File: config.mk
export PLATFORM = asap7
export DESIGN_NAME = time_setter
export DESIGN_NICKNAME = d
export VERILOG_FILES = /design/src/rtl/time_setter.sv
export SDC_FILE = /design/constraint.sdc
export NUM_CORES = 1
export LEC_CHECK = 0
export ABC_CLOCK_PERIOD_IN_PS = 1840
export BUFFER_PORTS_ARGS = -buffer_cell BUFx2_ASAP7_75t_R
export CAP_MARGIN = 10
export CORE_AREA = 1 1 18.8 19
export CORNER = WC
export DETAILED_ROUTE_END_ITERATION = 7
export DIE_AREA = 0 0 19.8 20
export PLACE_DENSITY = 0.84
export SETUP_SLACK_MARGIN = 20.0
export SLEW_MARGIN = 20
export SYNTH_ARGS = -nofsm -noshare
export SYNTH_HDL_FRONTEND = slang
export SYNTH_SLANG_ARGS = --single-unit
File: constraint.sdc
# times in ps, capacitances in fF
create_clock -name clk -period 1840 [get_ports clk]
set_clock_uncertainty 5 [all_clocks]
set_input_delay 184 -clock clk [delete_from_list [all_inputs] [get_ports clk]]
set_output_delay 184 -clock clk [all_outputs]
set_load 1 [all_outputs]
File: src/rtl/time_setter.sv
// rtl/time_setter.sv - push-button date/time editor feeding the current-time counter
// Synchronises and debounces five buttons, then edits the date/time fields through a RUN/EDIT FSM.
module time_setter #(
  parameter int DEB_CYCLES = 2000000,
  parameter int YEAR_RST   = 2024
) (
  input  logic        clk,
  input  logic        rst,
  input  logic        up,
  input  logic        down,
  input  logic        left,
  input  logic        right,
  input  logic        middle,
  output logic [14:0] year_d,
  output logic [3:0]  month_d,
  output logic [4:0]  day_d,
  output logic [5:0]  hour_d,
  output logic [5:0]  min_d,
  output logic [5:0]  sec_d,
  output logic [3:0]  week_s,
  output logic [3:0]  mode,
  output logic [2:0]  sel,
  output logic        load
);

  localparam int CW = (DEB_CYCLES < 2) ? 1 : $clog2(DEB_CYCLES + 1);

  typedef enum logic {RUN, EDIT} state_t;

  // Bit order: [4] middle, [3] left, [2] right, [1] up, [0] down.
  logic [4:0]    raw;
  logic [4:0]    sync1, sync2, stable, stable_q, press;
  logic [CW-1:0] cnt [5];
  state_t        state;
  logic          p_mid, p_left, p_right, p_up, p_down;

  assign raw = {middle, left, right, up, down};

  always_ff @(posedge clk) begin
    if (rst) begin
      sync1    <= '0;
      sync2    <= '0;
      stable   <= '0;
      stable_q <= '0;
      for (int i = 0; i < 5; i++) cnt[i] <= '0;
    end else begin
      sync1    <= raw;
      sync2    <= sync1;
      stable_q <= stable;
      for (int i = 0; i < 5; i++) begin
        // Any cycle where the synchronised level agrees with stable restarts the count.
        if (sync2[i] != stable[i]) begin
          if (cnt[i] == CW'(DEB_CYCLES - 1)) begin
            stable[i] <= sync2[i];
            cnt[i]    <= '0;
          end else begin
            cnt[i] <= cnt[i] + 1'b1;
          end
        end else begin
          cnt[i] <= '0;
        end
      end
    end
  end

  assign press = stable & ~stable_q;

  always_comb begin
    p_mid   = press[4];
    p_left  = press[3] & ~press[4];
    p_right = press[2] & ~|press[4:3];
    p_up    = press[1] & ~|press[4:2];
    p_down  = press[0] & ~|press[4:1];
  end

  function automatic logic [4:0] days_in_month(input logic [3:0] m, input logic [14:0] y);
    logic leap;
    leap = ((y % 15'd4) == 15'd0 && (y % 15'd100) != 15'd0) || (y % 15'd400) == 15'd0;
    case (m)
      4'd4, 4'd6, 4'd9, 4'd11: days_in_month = 5'd30;
      4'd2:                    days_in_month = leap ? 5'd29 : 5'd28;
      default:                 days_in_month = 5'd31;
    endcase
  endfunction

  function automatic logic [14:0] step(input logic [14:0] v, input logic [14:0] lo,
                                       input logic [14:0] hi, input logic inc);
    if (inc) step = (v == hi) ? lo : v + 15'd1;
    else     step = (v == lo) ? hi : v - 15'd1;
  endfunction

  function automatic logic [4:0] clamp_day(input logic [4:0] d, input logic [4:0] dmax);
    clamp_day = (d > dmax) ? dmax : d;
  endfunction

  logic [14:0] year_n;
  logic [3:0]  month_n;
  logic [4:0]  day_max;

  always_comb begin
    year_n  = step(year_d, 15'd0, 15'd9999, p_up);
    month_n = 4'(step({11'd0, month_d}, 15'd1, 15'd12, p_up));
    day_max = days_in_month(month_d, year_d);
  end

  always_ff @(posedge clk) begin
    if (rst) begin
      state   <= RUN;
      mode    <= 4'd0;
      sel     <= 3'd0;
      load    <= 1'b0;
      year_d  <= 15'(YEAR_RST);
      month_d <= 4'd1;
      day_d   <= 5'd1;
      hour_d  <= 6'd0;
      min_d   <= 6'd0;
      sec_d   <= 6'd0;
      week_s  <= 4'd1;
    end else begin
      load <= 1'b0;
      case (state)
        RUN: begin
          if (p_mid) begin
            state <= EDIT;
            mode  <= 4'd1;
            sel   <= 3'd0;
          end
        end
        EDIT: begin
          if (p_mid) begin
            state <= RUN;
            mode  <= 4'd0;
            load  <= 1'b1;
          end else if (p_left) begin
            sel <= (sel == 3'd0) ? 3'd6 : sel - 3'd1;
          end else if (p_right) begin
            sel <= (sel == 3'd6) ? 3'd0 : sel + 3'd1;
          end else if (p_up || p_down) begin
            // Year/month changes clamp the day against the new month length in the same cycle.
            case (sel)
              3'd0: begin
                year_d <= year_n;
                day_d  <= clamp_day(day_d, days_in_month(month_d, year_n));
              end
              3'd1: begin
                month_d <= month_n;
                day_d   <= clamp_day(day_d, days_in_month(month_n, year_d));
              end
              3'd2: day_d  <= 5'(step({10'd0, day_d}, 15'd1, {10'd0, day_max}, p_up));
              3'd3: hour_d <= 6'(step({9'd0, hour_d}, 15'd0, 15'd23, p_up));
              3'd4: min_d  <= 6'(step({9'd0, min_d}, 15'd0, 15'd59, p_up));
              3'd5: sec_d  <= 6'(step({9'd0, sec_d}, 15'd0, 15'd59, p_up));
              3'd6: week_s <= 4'(step({11'd0, week_s}, 15'd1, 15'd7, p_up));
              default: ;
            endcase
          end
        end
        default: state <= RUN;
      endcase
    end
  end

endmodule
==> impl_metrics.csv <==
group,metric,value,unit
logic_synthesis,synth_area,188,um2
worst_hold_path,min_path_type,"reg2reg",
logic_synthesis,synth.avg_cell_area,0.119,um2
finish,drive_above_1_share,28.9,%
logic_synthesis,yosysSeqAreaShare,27.5,%
worst_setup_path,start_kind,"flip-flop",
floorplan,rows,66,
finish,multi_input_area,123,um2
worst_hold_path,holdPathStages,1,
clock_network,cts_tree,"done",
logic_synthesis,yosys.area.top_type,"DFFHQNx1",
floorplan,ioPinCount,61,
worst_setup_path,critical_path.max_fanout,15,
logic_synthesis,yosysWarningCount,1,
logic_synthesis,synth_flop_cell,"DFFHQNx1",
power,power_density,873,mW/mm2
power,peakVddDrop,0.000553,V
global_route,track_usage,10.2,%
floorplan,die-area,396,um2
floorplan,fp.dieW,19.8,um
global_route,grt_remaining_overflow,0,
placed_design,post-place-cells,1666,
clock_network,ctsResizeCount,0,
detailed_routing,firstDrtPassIters,4,
clock_network,root_buffer,"BUFx4",
clock_network,cts_setup_buffers,0,
floorplan,die_height,20,um
worst_hold_path,hold_path_startpoint,"sync1[0]",
timing,setup_viol,0,
worst_setup_path,critical_path.slowest_cell,"DFFHQNx1",
detailed_routing,routed-via-count,13956,
timing,tns,0,ps
finish,regArea,51.6,um2
worst_setup_path,critical_path_arrival,1740,ps
floorplan,initial_core_util,59.2,%
worst_setup_path,r2r_start,"year_d[9]",
timing,setup_slack,216,ps
clock_network,cts_max_level,4,
global_route,grt_pass1_vias,12561,
finish,fill_cells,1617,
clock_network,worstSkewPairLatency,130,ps
clock_network,cts_buffers,17,
worst_setup_path,reg2reg_slack,216,ps
power,leakage,2.81,uW
global_route,grt_max_degree,44,
floorplan,core,317,um2
logic_synthesis,synth_seq_cells,177,
worst_setup_path,worst_r2r_path_depth,26,
worst_setup_path,crit_type,"reg2reg",
finish,nets,1560,
detailed_routing,drcViolationCount,0,
worst_setup_path,reg2reg_to,"day_d[4]",
timing,slew_headroom,23.4,%
clock_network,clkSinkCount,177,
logic_synthesis,post-synth-top-area-fraction,27.5,%
logic_synthesis,synth_area_leaders,"DFFHQNx1 28%, NAND2x1 7.6%, AND3x1 7.1%",
worst_setup_path,critPathMaxStageDelay,150,ps
finish,n_antenna_cell,0,
placed_design,dp.final_hpwl,2490,um
detailed_routing,wl_per_cell,2.00,um
timing,drv_slew,0,
worst_setup_path,cpMostUsedCell,"AO21x1",
placed_design,port-buffer-count,57,
timing,rsz0062_at_grt,"false",
detailed_routing,drt_iter0_drc,339,
finish,layoutNonFillerInstCount,1697,
global_route,grt_pass1_wl,5590,um
logic_synthesis,synthCells,1575,
timing,min_period,1624,ps
finish,final_util,61.2,%
timing,hold_viol,0,
worst_setup_path,crit_path_end_kind,"flip-flop",
detailed_routing,ant_nets,0,
clock_network,clockBufferDepth,2,
worst_setup_path,required,1956,ps
finish,syn2layout_area_growth,3.30,%
timing,max_freq,616,MHz
timing,fin_crit_sh,88.3,%
clock_network,clk_pin_slew_worst_paths,25,ps
outcome,status,"finished clean",
placed_design,gp_congestion,0.592,
detailed_routing,viasPerCell,8.22,
logic_synthesis,synth.distinct_cells,44,
detailed_routing,routed_wl,3390,um
clock_network,holdBufCountCts,0,
placed_design,dp_worst_setup_slack,225,ps
logic_synthesis,async_reset_ff_share,0,%
timing,worstMarginPinSlew,245,ps
worst_hold_path,holdPathEnd,"sync2[0]",
job,cap_violations,0,
area by class of cell:
cell class                 count  area share (%)
clock buffer                  22            2.23
clock inverter                 9           0.738
inverter                     105            2.39
multi-input combinational   1187            63.6
sequential                   177            26.6
tap                          132            1.99
tie                            3          0.0677
timing repair buffer          62            2.34
critical path, delay by kind of cell, from the launching register on:
family                 cells  cell delay (ps)
AO/OA/AOI/OAI             15              808
AND/OR/NAND/NOR            9              510
flip-flops                 1              150
buffers and inverters      1               72
XOR/XNOR                   1               69
cell usage after synthesis (7+ instances only):
cell type / number
AND2x2: 85
AND3x1: 153
AND4x1: 37
AND5x1: 14
AO21x1: 85
AO221x1: 16
AO22x1: 8
AO31x2: 10
AO32x1: 19
AOI211x1: 8
AOI21x1: 30
AOI22x1: 10
BUFx2: 95
DFFHQNx1: 177
INVx1: 103
NAND2x1: 163
NAND3x1: 7
NOR2x1: 58
OA211x2: 49
OA21x2: 63
OA31x2: 11
OAI21x1: 37
OR2x2: 64
OR3x1: 136
OR4x1: 23
OR5x1: 9
XNOR2x2: 41
XOR2x2: 17
how the worst max path moves through the flow:
| stage | from | end | slack (ps) | cells past startpoint |
|---|---|---|---|---|
| CTS | year_d[9] | day_d[4] | 218 | 26 |
| global route | year_d[9] | day_d[1] | 172 | 26 |
| finish | year_d[9] | day_d[4] | 216 | 26 |
| detailed placement | year_d[9] | day_d[3] | 225 | 26 |
| global placement | year_d[9] | day_d[1] | 248 | 26 |
| floorplan | year_d[10] | day_d[1] | 311 | 30 |
cells in the final DEF (no fill, tap or decap), types with 58 or more instances in the layout:
master      n
DFFHQNx1  177
AND3x1    153
AND2x2     85
INVx1     102
NOR2x1     58
AO21x1     85
OR2x2      64
BUFx2      62
NAND2x1   163
OR3x1     136
OA21x2     63
metal layers:
metal	wire, um	global-route usage [%]
M2	1280	23.7
M3	1760	21.6
M4	302	1.95
M5	57	1.69
M6	0	0
M7	0	0
state kept, by name, summed over array words and instances, names as in the netlist, 3 cells and up:
name,flops
year_d,15
day_d,5
sync2,5
cnt,105
sync1,5
sec_d,6
sel,3
week_s,4
min_d,6
stable_q,5
month_d,4
hour_d,6
stable,5
cell families (layout without fill, tap and decap cells):
group | count (synthesis) | after routing | synth area share, %
DFF | 177 | 177 | 27.5
adders and majority gates | 1 | 1 | 0.0700
and+or+nand+nor | 755 | 755 | 36.5
xor gates and xnor gates | 59 | 59 | 5.05
AOI/OAI and AO/OA | 372 | 372 | 24.0
other | 1 | 3 | 0.0233
buffers and inverters | 210 | 198 | 6.75
where the power goes:
part           internal (uW)  switching (uW)  leakage, uW  total [uW]
registers               89.9           0.235        0.454        90.6
clock network           40.0            33.9        0.101        74.1
logic                  0.748            1.47         2.26        4.47
total                    131            35.6         2.81         169
stage by stage:
stage               area (um2)  power [uW]  hold slack [ps]
finish                     194         169             61.7
global route               194         173             64.5
CTS                        194         170             62.5
detailed placement         188        98.3             67.6
global placement           188        98.2             67.2
floorplan                  188        98.1             66.7
(Power assumes the default switching activity.)
